<file path="src/rtl/flash_bus_ctrl.sv">
`default_nettype none
// ============================================================================
//  Module      : flash_bus_ctrl
//  Description : Flash-side responder for the manager's FL_TRG/FL_STATUS
//                handshake. Turns each request into a one-byte read or a
//                0x40 program (with status polling and read-array restore)
//                on an 8-bit Intel-style parallel flash.
//  Revision    : 1.0 - initial release
// ============================================================================
module flash_bus_ctrl #(
    parameter int                ADDR_W    = 24,
    parameter logic [ADDR_W-9:0] ADDR_BASE = '0,
    parameter int                T_ACC     = 6,
    parameter int                T_WP      = 4,
    parameter int                T_REC     = 2,
    parameter int                POLL_MAX  = 50000
) (
    input  logic              CLK_50MHZ,
    input  logic              RST,
    input  logic              FL_TRG,
    input  logic              FL_FLOW,
    input  logic [7:0]        FL_ADDR,
    input  logic [7:0]        fl_data_in,
    output logic [7:0]        fl_data_out,
    output logic              FL_STATUS,
    output logic              fl_err,
    output logic [ADDR_W-1:0] SF_A,
    output logic [7:0]        SF_D_O,
    input  logic [7:0]        SF_D_I,
    output logic              SF_D_OE,
    output logic              SF_CE_N,
    output logic              SF_OE_N,
    output logic              SF_WE_N
);

    // Timing counter must hold the longest strobe phase; poll counter must hold POLL_MAX.
    localparam int c_tmax_ab = (T_ACC > T_WP) ? T_ACC : T_WP;
    localparam int c_tmax    = (c_tmax_ab > T_REC) ? c_tmax_ab : T_REC;
    localparam int c_cnt_w   = $clog2(c_tmax + 1);
    localparam int c_poll_w  = $clog2(POLL_MAX + 1);

    localparam logic [c_cnt_w-1:0]  c_acc_last = c_cnt_w'(T_ACC - 1);
    localparam logic [c_cnt_w-1:0]  c_wp_last  = c_cnt_w'(T_WP - 1);
    localparam logic [c_cnt_w-1:0]  c_rec_last = c_cnt_w'(T_REC - 1);
    localparam logic [c_poll_w-1:0] c_poll_max = c_poll_w'(POLL_MAX);
    localparam logic [7:0]          c_cmd_prog = 8'h40;
    localparam logic [7:0]          c_cmd_rda  = 8'hFF;

    typedef enum logic [3:0] {
        S_IDLE = 4'd0,
        S_RD   = 4'd1,
        S_WCMD = 4'd2,
        S_WDAT = 4'd3,
        S_GAP  = 4'd4,
        S_PRD  = 4'd5,
        S_CLR  = 4'd6,
        S_REC1 = 4'd7,
        S_DONE = 4'd8
    } state_t;

    state_t              r_state, w_state_nxt;
    state_t              r_gap_ret, w_gap_ret_nxt;
    logic [c_cnt_w-1:0]  r_cnt, w_cnt_nxt;
    logic [c_poll_w-1:0] r_poll, w_poll_nxt, w_poll_inc;
    logic                r_err, w_err_nxt;
    logic [7:0]          r_dout, w_dout_nxt;
    logic                w_accept;
    logic [ADDR_W-1:0]   r_addr;
    logic [7:0]          r_wdata;
    logic                r_status, r_fl_err;
    logic                r_ce_n, r_oe_n, r_we_n, r_d_oe;
    logic [7:0]          r_d_o;
    logic                w_ce_n, w_oe_n, w_we_n, w_d_oe;
    logic [7:0]          w_d_o;

    assign w_poll_inc = r_poll + 1'b1;

    // State register and all registered outputs; strobes are registered from the next state
    always_ff @(posedge CLK_50MHZ or posedge RST) begin
        if (RST) begin
            r_state   <= S_IDLE;
            r_gap_ret <= S_IDLE;
            r_cnt     <= '0;
            r_poll    <= '0;
            r_err     <= 1'b0;
            r_dout    <= 8'h00;
            r_addr    <= '0;
            r_wdata   <= 8'h00;
            r_status  <= 1'b0;
            r_fl_err  <= 1'b0;
            r_ce_n    <= 1'b1;
            r_oe_n    <= 1'b1;
            r_we_n    <= 1'b1;
            r_d_oe    <= 1'b0;
            r_d_o     <= 8'h00;
        end else begin
            r_state   <= w_state_nxt;
            r_gap_ret <= w_gap_ret_nxt;
            r_cnt     <= w_cnt_nxt;
            r_poll    <= w_poll_nxt;
            r_err     <= w_err_nxt;
            r_dout    <= w_dout_nxt;
            if (w_accept) begin
                r_addr  <= {ADDR_BASE, FL_ADDR};
                r_wdata <= fl_data_in;
            end
            r_status  <= (r_state == S_DONE);
            r_fl_err  <= (r_state == S_DONE) && r_err;
            r_ce_n    <= w_ce_n;
            r_oe_n    <= w_oe_n;
            r_we_n    <= w_we_n;
            r_d_oe    <= w_d_oe;
            r_d_o     <= w_d_o;
        end
    end

    // Next-state, phase timing, poll/error bookkeeping and next bus strobes
    always_comb begin
        w_state_nxt   = r_state;
        w_gap_ret_nxt = r_gap_ret;
        w_cnt_nxt     = r_cnt + 1'b1;
        w_poll_nxt    = r_poll;
        w_err_nxt     = r_err;
        w_dout_nxt    = r_dout;
        w_accept      = 1'b0;

        case (r_state)
            S_IDLE: begin
                w_cnt_nxt = '0;
                if (FL_TRG) begin
                    w_accept    = 1'b1;
                    w_poll_nxt  = '0;
                    w_err_nxt   = 1'b0;
                    w_state_nxt = FL_FLOW ? S_WCMD : S_RD;
                end
            end
            S_RD: begin
                if (r_cnt == c_acc_last) begin
                    w_dout_nxt  = SF_D_I;
                    w_cnt_nxt   = '0;
                    w_state_nxt = S_REC1;
                end
            end
            S_WCMD: begin
                if (r_cnt == c_wp_last) begin
                    w_cnt_nxt     = '0;
                    w_gap_ret_nxt = S_WDAT;
                    w_state_nxt   = S_GAP;
                end
            end
            S_WDAT: begin
                if (r_cnt == c_wp_last) begin
                    w_cnt_nxt     = '0;
                    w_gap_ret_nxt = S_PRD;
                    w_state_nxt   = S_GAP;
                end
            end
            S_GAP: begin
                if (r_cnt == c_rec_last) begin
                    w_cnt_nxt   = '0;
                    w_state_nxt = r_gap_ret;
                end
            end
            S_PRD: begin
                if (r_cnt == c_acc_last) begin
                    w_cnt_nxt   = '0;
                    w_poll_nxt  = w_poll_inc;
                    w_state_nxt = S_GAP;
                    if (SF_D_I[7]) begin
                        w_err_nxt     = SF_D_I[4];
                        w_gap_ret_nxt = S_CLR;
                    end else if (w_poll_inc == c_poll_max) begin
                        w_err_nxt     = 1'b1;
                        w_gap_ret_nxt = S_CLR;
                    end else begin
                        w_gap_ret_nxt = S_PRD;
                    end
                end
            end
            S_CLR: begin
                if (r_cnt == c_wp_last) begin
                    w_cnt_nxt   = '0;
                    w_state_nxt = S_REC1;
                end
            end
            S_REC1: begin
                if (r_cnt == c_rec_last) begin
                    w_cnt_nxt   = '0;
                    w_state_nxt = S_DONE;
                end
            end
            S_DONE: begin
                w_cnt_nxt   = '0;
                w_err_nxt   = 1'b0;
                w_state_nxt = S_IDLE;
            end
            default: begin
                w_cnt_nxt   = '0;
                w_state_nxt = S_IDLE;
            end
        endcase

        // Drive DQ only while WE# is low so the flash and FPGA never contend
        w_ce_n = 1'b1;
        w_oe_n = 1'b1;
        w_we_n = 1'b1;
        w_d_oe = 1'b0;
        w_d_o  = 8'h00;
        case (w_state_nxt)
            S_RD, S_PRD: begin
                w_ce_n = 1'b0;
                w_oe_n = 1'b0;
            end
            S_WCMD: begin
                w_ce_n = 1'b0;
                w_we_n = 1'b0;
                w_d_oe = 1'b1;
                w_d_o  = c_cmd_prog;
            end
            S_WDAT: begin
                w_ce_n = 1'b0;
                w_we_n = 1'b0;
                w_d_oe = 1'b1;
                w_d_o  = r_wdata;
            end
            S_CLR: begin
                w_ce_n = 1'b0;
                w_we_n = 1'b0;
                w_d_oe = 1'b1;
                w_d_o  = c_cmd_rda;
            end
            default: begin
                w_ce_n = 1'b1;
            end
        endcase
    end

    assign fl_data_out = r_dout;
    assign FL_STATUS   = r_status;
    assign fl_err      = r_fl_err;
    assign SF_A        = r_addr;
    assign SF_D_O      = r_d_o;
    assign SF_D_OE     = r_d_oe;
    assign SF_CE_N     = r_ce_n;
    assign SF_OE_N     = r_oe_n;
    assign SF_WE_N     = r_we_n;

endmodule
`default_nettype wire

</file>
<file path="config.mk">
export PLATFORM = ihp-sg13g2
export DESIGN_NAME = flash_bus_ctrl
export DESIGN_NICKNAME = d
export VERILOG_FILES = /design/src/rtl/flash_bus_ctrl.sv
export SDC_FILE = /design/constraint.sdc
export NUM_CORES = 1
export LEC_CHECK = 0
export BUFFER_PORTS_ARGS = -buffer_cell sg13g2_buf_4
export CAP_MARGIN = 20
export CORE_MARGIN = 25
export CORE_UTILIZATION = 40
export CTS_BUF_LIST = sg13g2_buf_16
export DETAILED_ROUTE_END_ITERATION = 8
export GPL_ROUTABILITY_DRIVEN = 0
export PLACE_DENSITY = 0.63
export SLEW_MARGIN = 20
export SYNTH_ARGS = -nofsm -noshare
export SYNTH_HDL_FRONTEND = slang
export SYNTH_SLANG_ARGS = --single-unit
</file>
<file path="constraint.sdc">
create_clock -name CLK_50MHZ -period 2.2 [get_ports CLK_50MHZ]
set_clock_uncertainty 0.2 [all_clocks]
set_input_delay 0.33 -clock CLK_50MHZ [delete_from_list [all_inputs] [get_ports CLK_50MHZ]]
set_output_delay 0.33 -clock CLK_50MHZ [all_outputs]
set_load 0.03 [all_outputs]
</file>
Yosys cells after proc, flatten, opt, wreduce, memory -nomap -nowiden --
Index checks and enable logic that the tools add are counted.
Storage, ports and cells: register bits after elaboration 66, input port bits 28, output and inout port bits 46, logic and storage cells 89
Operators by class: $add $sub $neg 2, equal/unequal tests 22, mux-type cells 34, reduce and logical (&&, ||, !) cells 16
Operator list (count):
- two-way mux 4 bit | 10
- two-way mux 16 bit | 2
- one-hot mux 16 bit (2 select lines) | 1
- one-hot mux 4 bit (7 select lines) | 1
- == test 4 x 3 -> 1 bit (second input constant) | 6
- one-hot mux 8 bit (3 select lines) | 1
- adder 16 x 1 -> 16 bit (second input constant) | 1
- == test 16 bit (second input constant) | 1
- == test 4 x 2 -> 1 bit (second input constant) | 4
- one-hot mux 4 bit (3 select lines) | 1
- two-way mux 1 bit | 10
- two-way mux 3 bit | 3
- one-hot mux 3 bit (3 select lines) | 1
- == test 4 x 1 -> 1 bit (second input constant) | 2
- inequality test 2 bit (second input constant) | 4
- AND reduction 4 bit | 2
- OR reduction 2 bit | 4
- two-way mux 2 bit | 3
- nonzero test 3 bit | 2
- OR reduction 3 bit | 2
- OR reduction 5 bit | 1
- == test 4 bit (second input constant) | 1
- logical NOT 4 bit | 1
- adder 3 x 1 -> 3 bit (second input constant) | 1
- 9 further kinds | 9

Logic depth before layout (Yosys ltp) --
Gate-level depths: netlist (run 1).
depth in word-level cells 6, mapped depth 10, gate-level depth less buffers 8

Worst setup path after synthesis (run 1) --
Ideal clock, no wire load.
kind flip-flop to flip-flop, from reg r_cnt[0], to reg r_d_o[0], in the netlist SF_D_O[0], library setup time 0.119 ns, arrival time 1.061 ns, required time 1.881 ns, setup slack 0.820 ns, cell stages (with the launch flop) 11, buffers on the path 2, clock period less this slack 1.380 ns, cells stage by stage dfrbpq_1 buf_16 nor2b_2 nand4_1 buf_4 a22oi_1 nand2b_2 inv_2 a21o_2 nor2b_2 a21o_1
On the way: cells in the longest elaborated chain, start to end 5, elaborated cells between the ends (all ways) 14, classes of those cells eq/ne (6); mux (8)
RTL lines:
- from (decl) | RTL line 63 | logic [c_cnt_w-1:0] r_cnt, w_cnt_nxt;
- from (signal assigned) | RTL line 99 | r_cnt <= w_cnt_nxt;
- == test 3 bit, or another cell as far along | RTL line 138, 165
- two-way mux 4 bit, or another cell as far along | RTL line 138 | if (r_cnt == c_acc_last) begin
- one-hot mux 4 bit (7 select lines) * | RTL line 127 | case (r_state)
- via w_state_nxt[2] | RTL line 61 | state_t r_state, w_state_nxt;
- == test 4 x 3 -> 1 bit / == test 4 x 2 -> 1 bit (equally long branches) | RTL line 209 | case (w_state_nxt)
- one-hot mux 8 bit (3 select lines) * | RTL line 209
- via w_d_o[0] | RTL line 74 | logic [7:0] w_d_o;
- to (signal assigned) | RTL line 113 | r_d_o <= w_d_o;
- to (decl) | RTL line 72 | logic [7:0] r_d_o;
The timed path passes the listed nets; every way through them passes the cells marked *. A chain may end at the register's enable or synchronous reset.

Worst setup path in the final report (run 1) --
from reg r_poll[0], to reg r_gap_ret[1]
On the way: cells in the longest elaborated chain, start to end 6
RTL lines:
- from (decl) | RTL line 64 | logic [c_poll_w-1:0] r_poll, w_poll_nxt, w_poll_inc;
- from (signal assigned) | RTL line 100 | r_poll <= w_poll_nxt;
- adder 16 x 1 -> 16 bit | RTL line 76 | assign w_poll_inc = r_poll + 1'b1;
- == test 16 bit | RTL line 172 | end else if (w_poll_inc == c_poll_max) begin
- two-way mux 2 bit | RTL line 172
- two-way mux 2 bit | RTL line 169 | if (SF_D_I[7]) begin
- two-way mux 4 bit | RTL line 165 | if (r_cnt == c_acc_last) begin
- one-hot mux 4 bit (3 select lines) | RTL line 127
- to (signal assigned) | RTL line 98 | r_gap_ret <= w_gap_ret_nxt;
- to (decl) | RTL line 62 | state_t r_gap_ret, w_gap_ret_nxt;
Every way passes these cells. The select of a mux whose other input is x is not followed.

==> impl_results.md, run 1 <==
* Status: finished with violations
* Violated checks: max-fanout violations
* Setup crit end: r_gap_ret[1]
* RSZ-0062 raised after global routing: false
* Synth warn at 1
* Startpoint type of the worst setup path: register
* DR WL/cell at 26.09 um
* Final setup violation count at 0
* Via count at 2438
* Clk pin slew, worst setup/hold paths at 0.02 ns
* Crit Path Class: reg -> reg
* Slowest CP cell: nand4_1
* Compound-cell area share of the yosys netlist at 11.67%
* Sequential fraction of the synthesis area at 53.64%
* Critical path buffers and inverters at 0
* Initial cell density of the core at 41.88%
* Crit path largest cell delay at 0.37 ns
* Largest net degree at the start of global routing at 17
* Pre-Repair DR Iteration Count at 4
* Max clock buf depth at 2
* GRT Overall Usage at 5.268%
* Instance count on the critical path at 6
* DRT iter0 DRCs at 129
* Clk Latency, worst-skew pair at 0.21 ns
* Pwr dens at 707.9 nW/um2
* Final-report hold violation count at 0
* Post-CTS Repair Setup Buffers at 0
* Worst Path Max Fanout at 8
* Via-per-instance ratio at 5.777
* CP top delay family: simple AND/OR/NAND/NOR gates
* Net load switching power at 1.383 mW
* Detail Route Antenna Nets at 0
* Reg2Reg Depth at 6
* Post-Syn Instances at approximately 320
* Share of cells above drive strength 1 at 23.22%
* Cell variety after synth at 39
* Sw frac at 25.82%
* Dpl ws at ~0.52 ns
* Main combinational cell family by area after synthesis: simple AND/OR/NAND/NOR gates
* XOR/XNOR Fraction of Synth Area at 0.7335%
* Vias in the first global route at ~2600
* Net count, final at 437
* Well tap count at 0
* LEAKAGE at 464.6 nW
* Hpwl dp at 8.556 mm
* Layout area overhead at 27.48%
* # IOs at 74
* Fin crit period at between 1.5 and 2 ns
* Initial antenna violation count at 0
* Hold WS at roughly 0.076 ns
* Fmax at just under 0.6 GHz
* Synthesized cell area at 5937 um2
* Mux share of post-synthesis cell area at 8.191%
* First-pass GRT wire length at 17.14 mm
* Placement Cell Area at around 6700 um2
* Worst path cell trace: nand4_1 -> nor4_2 -> a21o_1 -> a21o_1 -> o21ai_1 -> mux2_1
* ANT cells at 0
* WP data arrival at 1.59 ns
* Avg Cell Area, Syn at 18.44 um2
* Most used DFF post-synth: dfrbpq_1
* Final Cell Area at 7568 um2
* Buffers on Ports at 57
* Final setup margin at 0.5066 ns
* Num rows at 31
* Die area at 29520 um2
* Hold Path Class: reg -> reg
* Core Region at 14170 um2
* Worst Path Required at 2.09 ns
* Max-slew headroom at a little over four fifths
* R2R Path Start: r_poll[0]
* Max-cap viol count at 0
* Clk sink count at 65
* Worst r2r dst: r_gap_ret[1]
* CTS tree: built
* Flop pwr share at approximately 43%
* Die Width at between 150 and 200 um
* CP most frequent cell: a21o_1
* Logic gate share of total power at 27.4%
* Simple-gate share of the synthesized area at 17.94%
* DRT Wirelength at roughly 11 mm
* Post-synth top area cell: dfrbpq_1
* Worst-margin pin slew at 0.4066 ns
* Root buf cell: buf_16
* Crit path from: r_poll[0]
* Slew Viols, Final at 0
* Worst vdd ir at a little under 9 mV
* Clk pwr share at 29.3%
* Setup TNS at 0 ns
* Top-area cell type share of the netlist area at between 50 and 60%
* P_int at 3.974 mW
* Placed cells at 390
* TritonCTS Buffers at 17
* Die H at 171.8 um
* CTS H-tree depth at 4
* CTS Hold Bufs at 0
* Top cells by area, synth: dfrbpq_1, mux2_1, o21ai_1
* Register-to-register setup slack at 0.51 ns
* Gr ovfl total at 0
* Fin cells at 422
* Seq cells post-synth at 65
* Pins over their fanout limit at 1
* # DRC at 0
* PostCTS Resize Cnt at 0
* Crit share post-route at 76.97%
* Setup crit end kind: register
## power groups by stage
stage	Combinational [mW]	Sequential, mW	Clock, mW
2_1_floorplan	0.945	2.45	0
3_3_place_gp	1.46	2.33	0
3_5_place_dp	1.47	2.34	0
4_1_cts	1.48	2.33	1.60
5_1_grt	1.60	2.36	1.65
6_report	1.47	2.32	1.57
## layout make-up
type	count	area, um2
repair buffers	84	1027
clock buffers	17	771.1
flip-flops and latches	65	3184
multi-input cells	207	2288
tie cells	16	116.1
fillers	812	6606
inverters	18	99.79
clock inverters	15	81.65
## worst min-delay path by stage
stage	startpoint	endpoint	slack [ns]	depth (start not counted)
after floorplan	r_err	fl_err	0.06	1
after global placement	r_err	fl_err	0.07	1
after detailed placement	r_err	fl_err	0.07	1
after CTS	r_err	fl_err	0.08	1
after global routing	r_err	fl_err	0.09	1
final	r_err	fl_err	0.08	1
## synth_stat cells (6+ instances only)
library cell	number
nor2_1	16
mux2_1	18
a21o_1	15
and2_1	7
buf_1	18
inv_1	17
nor3_1	6
dfrbpq_1	65
mux2_2	8
nand3_1	14
buf_2	6
nor2b_1	6
nand2_1	15
o21ai_1	26
nand2b_1	12
nand4_1	9
a21oi_1	17
## layout by cell type, fill, tap and decap left out, drive strengths merged, types with 2 or more instances in the layout
master	instances
buf	101
dfrbpq	65
inv	33
o21ai	26
mux2	26
a21oi	18
nor2	18
tielo	16
nand2	16
a21o	16
nand3	14
nand2b	13
nor2b	10
nand4	9
nor3	8
and2	7
nand3b	5
a22oi	5
nor4	5
xnor2	3
a221oi	2
and3	2
or3	2
## layer usage
metal	wire [um]	up-vias	track usage [%]	share of wire, %
Metal3	4789	20	8.229	44
Metal2	6119	1087	13.40	56
Metal4	99	0	0	0.90
Metal5	0	-	0	0
Metal1	-	1331	-	-
## state kept, by name (all words and copies together), names as in the netlist, 3 cells and up
| signal | cells |
|---|---|
| r_gap_ret | 3 |
| r_wdata | 8 |
| fl_data_out | 8 |
| r_cnt | 3 |
| r_state | 4 |
| SF_A | 8 |
| r_poll | 16 |
| SF_D_O | 8 |
## logic make-up after synthesis
logic type                after synthesis
DFF                                    65
buffers and inverters                  49
other                                   1
and+or+nand+nor                       111
xor gates and xnor gates                3
AOI/OAI and AO/OA                      67
muxes                                  26
## worst reg2reg max path, stage delays in order, from the launching register on
cell      delay, ns
dfrbpq_1       0.23
nand4_1        0.37
nor4_2         0.31
a21o_1         0.17
a21o_1         0.13
o21ai_1        0.06
mux2_1         0.12
## per-stage QoR
stage / utilization [%] / total power [mW]
CTS: 53.39 / 5.408
floorplan: - / 3.399
finish: 53.39 / 5.357
global route: 53.39 / 5.610
global placement: 47.38 / 3.788
detailed placement: 47.38 / 3.810
(Power assumes the default switching activity.)
==> inputs of run 2 (changes only) <==
Clock period 2.2 ns to 1.7 ns, I/O delays scaled along.
==> run 2 against run 1 <==
Net effect: the flow still finishes with violations (max-fanout violations); combinational power grew 35%; wire length grew 4.4%; first-iteration DRC count increased by 12%; cell area rose by 1.7%; flip-flop and latch count stayed put; final cell count up 3.1%; fmax rose by 9.2%; sequential power is 29% higher; core utilization up 0.91 points; clock-buffer cell count did not move; worst hold slack worse by 0.041 ns; die area unchanged; critical path type unchanged; largest cell class unchanged.
==> impl_results.md, run 2 (same netlist as run 1, synthesis figures left out) <==
* Worst Path Max Fanout at 7 (was 8)
* Crit share post-route at 91.19% (was 76.97%)
* Clk pin slew, worst setup/hold paths at 0.02 ns (about the same)
* Clk sink count at 65 (unchanged)
* Crit Path Class: reg -> reg (unchanged)
* Pwr dens at 912.8 nW/um2 (was 707.9 nW/um2)
* Layout area overhead at 29.65% (was 27.48%)
* Logic gate share of total power at 28.4% (was 27.4%)
* Vias in the first global route at 2802 (was 2602)
* Max-cap viol count at 0 (unchanged)
* Buffers on Ports at 57 (unchanged)
* Wl on Metal2 at 6.295 mm (was 6.119 mm)
* LEAKAGE at 465.8 nW (was 464.6 nW)
* Via count at 2557 (was 2438)
* Gr ovfl total at 0 (unchanged)
* Crit path largest cell delay at 0.22 ns (was 0.37 ns)
* # DRC at 0 (unchanged)
* Worst Path Required at 1.59 ns (was 2.09 ns)
* Root buf cell: buf_16 (unchanged)
* Slowest CP cell: dfrbpq_1 (was nand4_1)
* Largest net degree at the start of global routing at 17 (unchanged)
* Net count, final at 450 (was 437)
* CTS H-tree depth at 4 (unchanged)
* Die area at 29520 um2 (unchanged)
* CTS tree: built (unchanged)
* Clk pwr share at 28.9% (was 29.3%)
* Hpwl dp at 9.066 mm (was 8.556 mm)
* Status: finished with violations (unchanged)
* Final-report hold violation count at 0 (unchanged)
* Clk Latency, worst-skew pair at 0.21 ns (about the same)
* Fmax at 0.6451 GHz (was 0.5905 GHz)
* WP data arrival at 1.44 ns (was 1.59 ns)
* Critical path buffers and inverters at 2 (was 0)
* CTS Hold Bufs at 0 (unchanged)
* Max-slew headroom at 89.37% (was 83.79%)
* First-pass GRT wire length at 18.63 mm (was 17.14 mm)
* DRT iter0 DRCs at 145 (was 129)
* GRT Overall Usage at 5.631% (was 5.268%)
* P_int at 5.201 mW (was 3.974 mW)
* Detail Route Antenna Nets at 0 (unchanged)
* Setup crit end kind: register (unchanged)
* Filler Cells Inserted at 764 (was 812)
* Worst-margin pin slew at 0.2666 ns (was 0.4066 ns)
* Pins over their fanout limit at 1 (unchanged)
* Slew Viols, Final at 0 (unchanged)
* ANT cells at 0 (unchanged)
* CP top delay family: simple AND/OR/NAND/NOR gates (unchanged)
* # IOs at 74 (unchanged)
* Die H at 171.8 um (unchanged)
* Pre-Repair DR Iteration Count at 4 (unchanged)
* DRT Wirelength at 11.50 mm (was 11.01 mm)
* Max clock buf depth at 2 (unchanged)
* Die Width at 171.8 um (unchanged)
* Commonest non-fill, non-tap cell in the layout: dfrbpq_1 (unchanged)
* TritonCTS Buffers at 17 (unchanged)
* DR WL/cell at 26.43 um (was 26.09 um)
* Worst vdd ir at 7.203 mV (was 8.720 mV)
* Via-per-instance ratio at 5.878 (was 5.777)
* Startpoint type of the worst setup path: register (unchanged)
* Core Region at 14170 um2 (unchanged)
* Flop pwr share at 42.7% (was 43.3%)
* Final Power at 7.025 mW (was 5.357 mW)
* Well tap count at 0 (unchanged)
* Violated checks: max-fanout violations (unchanged)
* WL Metal3 at 4.992 mm (was 4.789 mm)
* Final core utilization at 54.30% (was 53.39%)
* Final setup violation count at 0 (unchanged)
* Max reg flops at 16 (unchanged)
* Fin crit period at 1.550 ns (was 1.693 ns)
* Worst path cell trace: buf_2 -> nor2b_1 -> and3_1 -> a22oi_1 -> nand2b_2 -> inv_2 -> a21o_2 -> nor2b_2 -> a21o_1 (was nand4_1 -> nor4_2 -> a21o_1 -> a21o_1 -> o21ai_1 -> mux2_1)
* Share of cells above drive strength 1 at 25.06% (was 23.22%)
* Num rows at 31 (unchanged)
* Initial cell density of the core at 41.88% (unchanged)
* Most frequent cells in the layout: dfrbpq_1, buf_4, inv_1 (unchanged)
* Initial antenna violation count at 0 (unchanged)
* Hold Path Class: in -> reg (was reg -> reg)
* Net load switching power at 1.824 mW (was 1.383 mW)
* Sw frac at 25.96% (was 25.82%)
* Metal4 wire length at 209 um (was 99 um)
* Biggest register: r_poll (unchanged)
* RSZ-0062 raised after global routing: false (unchanged)
* Setup TNS at 0 ns (unchanged)
## run 2: cell types whose count changed in the layout (fill, tap and decap cells not counted), sizes merged
| cell | change |
|---|---|
| buf | +13 |
## run 2: metal layers
layer / global-route usage [%] / part of all wire, %
Metal2: 14.05 / 55
Metal3: 8.889 / 43
Metal4: 0.1548 / 1.8
Metal5: 0 / 0
## run 2: through the flow
| step | hold WS (ns) | instances | worst slack, ns | cell area [um2] |
|---|---|---|---|---|
| final | 0.03485 | 435 | 0.1498 | 7697 |
| after global routing | 0.008619 | 435 | 0.009728 | 7697 |
| after CTS | 0.005842 | 434 | 0.1230 | 7671 |
| after detailed placement | 0.08376 | 402 | 0.1372 | 6819 |
| after global placement | 0.07803 | 402 | 0.1888 | 6819 |
| after floorplan | 0.05555 | 337 | 0.3196 | 6047 |
## run 2: final timing paths
path | from | end | slack (ns) | depth (start not counted)
hold reg to reg | r_wdata[6] | SF_D_O[6] | 0.09 | 2
setup reg to reg | r_state[2] | SF_D_O[1] | 0.15 | 9
hold / removal | FL_ADDR[3] | SF_A[3] | 0.03 | 2
setup / recovery | r_state[2] | SF_D_O[1] | 0.15 | 9
max in group asynchronous | RST | SF_D_O[6] | 0.76 | 4
min in group asynchronous | RST | r_wdata[0] | 0.11 | 2
## run 2: power groups by stage
stage,registers [mW],logic [mW],clock network (mW)
finish,3.00,1.99,2.03
global route,3.06,2.18,2.12
floorplan,3.17,1.22,0
global placement,3.01,1.94,0
CTS,3.01,1.97,2.06
detailed placement,3.02,1.96,0
## run 2: layout make-up
| type | count | area (um2) | share of cell area (%) |
|---|---|---|---|
| timing repair buffer | 97 | 1154 | 14.99 |
| clock inverter | 15 | 81.65 | 1.061 |
| tie | 16 | 116.1 | 1.509 |
| inverter | 18 | 101.6 | 1.320 |
| multi-input combinational | 207 | 2288 | 29.73 |
| sequential | 65 | 3184 | 41.37 |
| clock buffer | 17 | 771.1 | 10.02 |
## run 2: timing repair
action / in CTS / in global routing
resized for setup: 0 / 1
endpoints found under the hold margin: 0 / 0
setup buffers: 0 / 1
endpoints found under the setup margin: 0 / 7
## run 2: worst register-to-register path: cells and delay by family, from the launching register on
kind | cells | stage delay [ns]
DFF | 1 | 0.22
and+or+nand+nor | 4 | 0.47
AOI/OAI and AO/OA | 3 | 0.37
buffers and inverters | 2 | 0.17
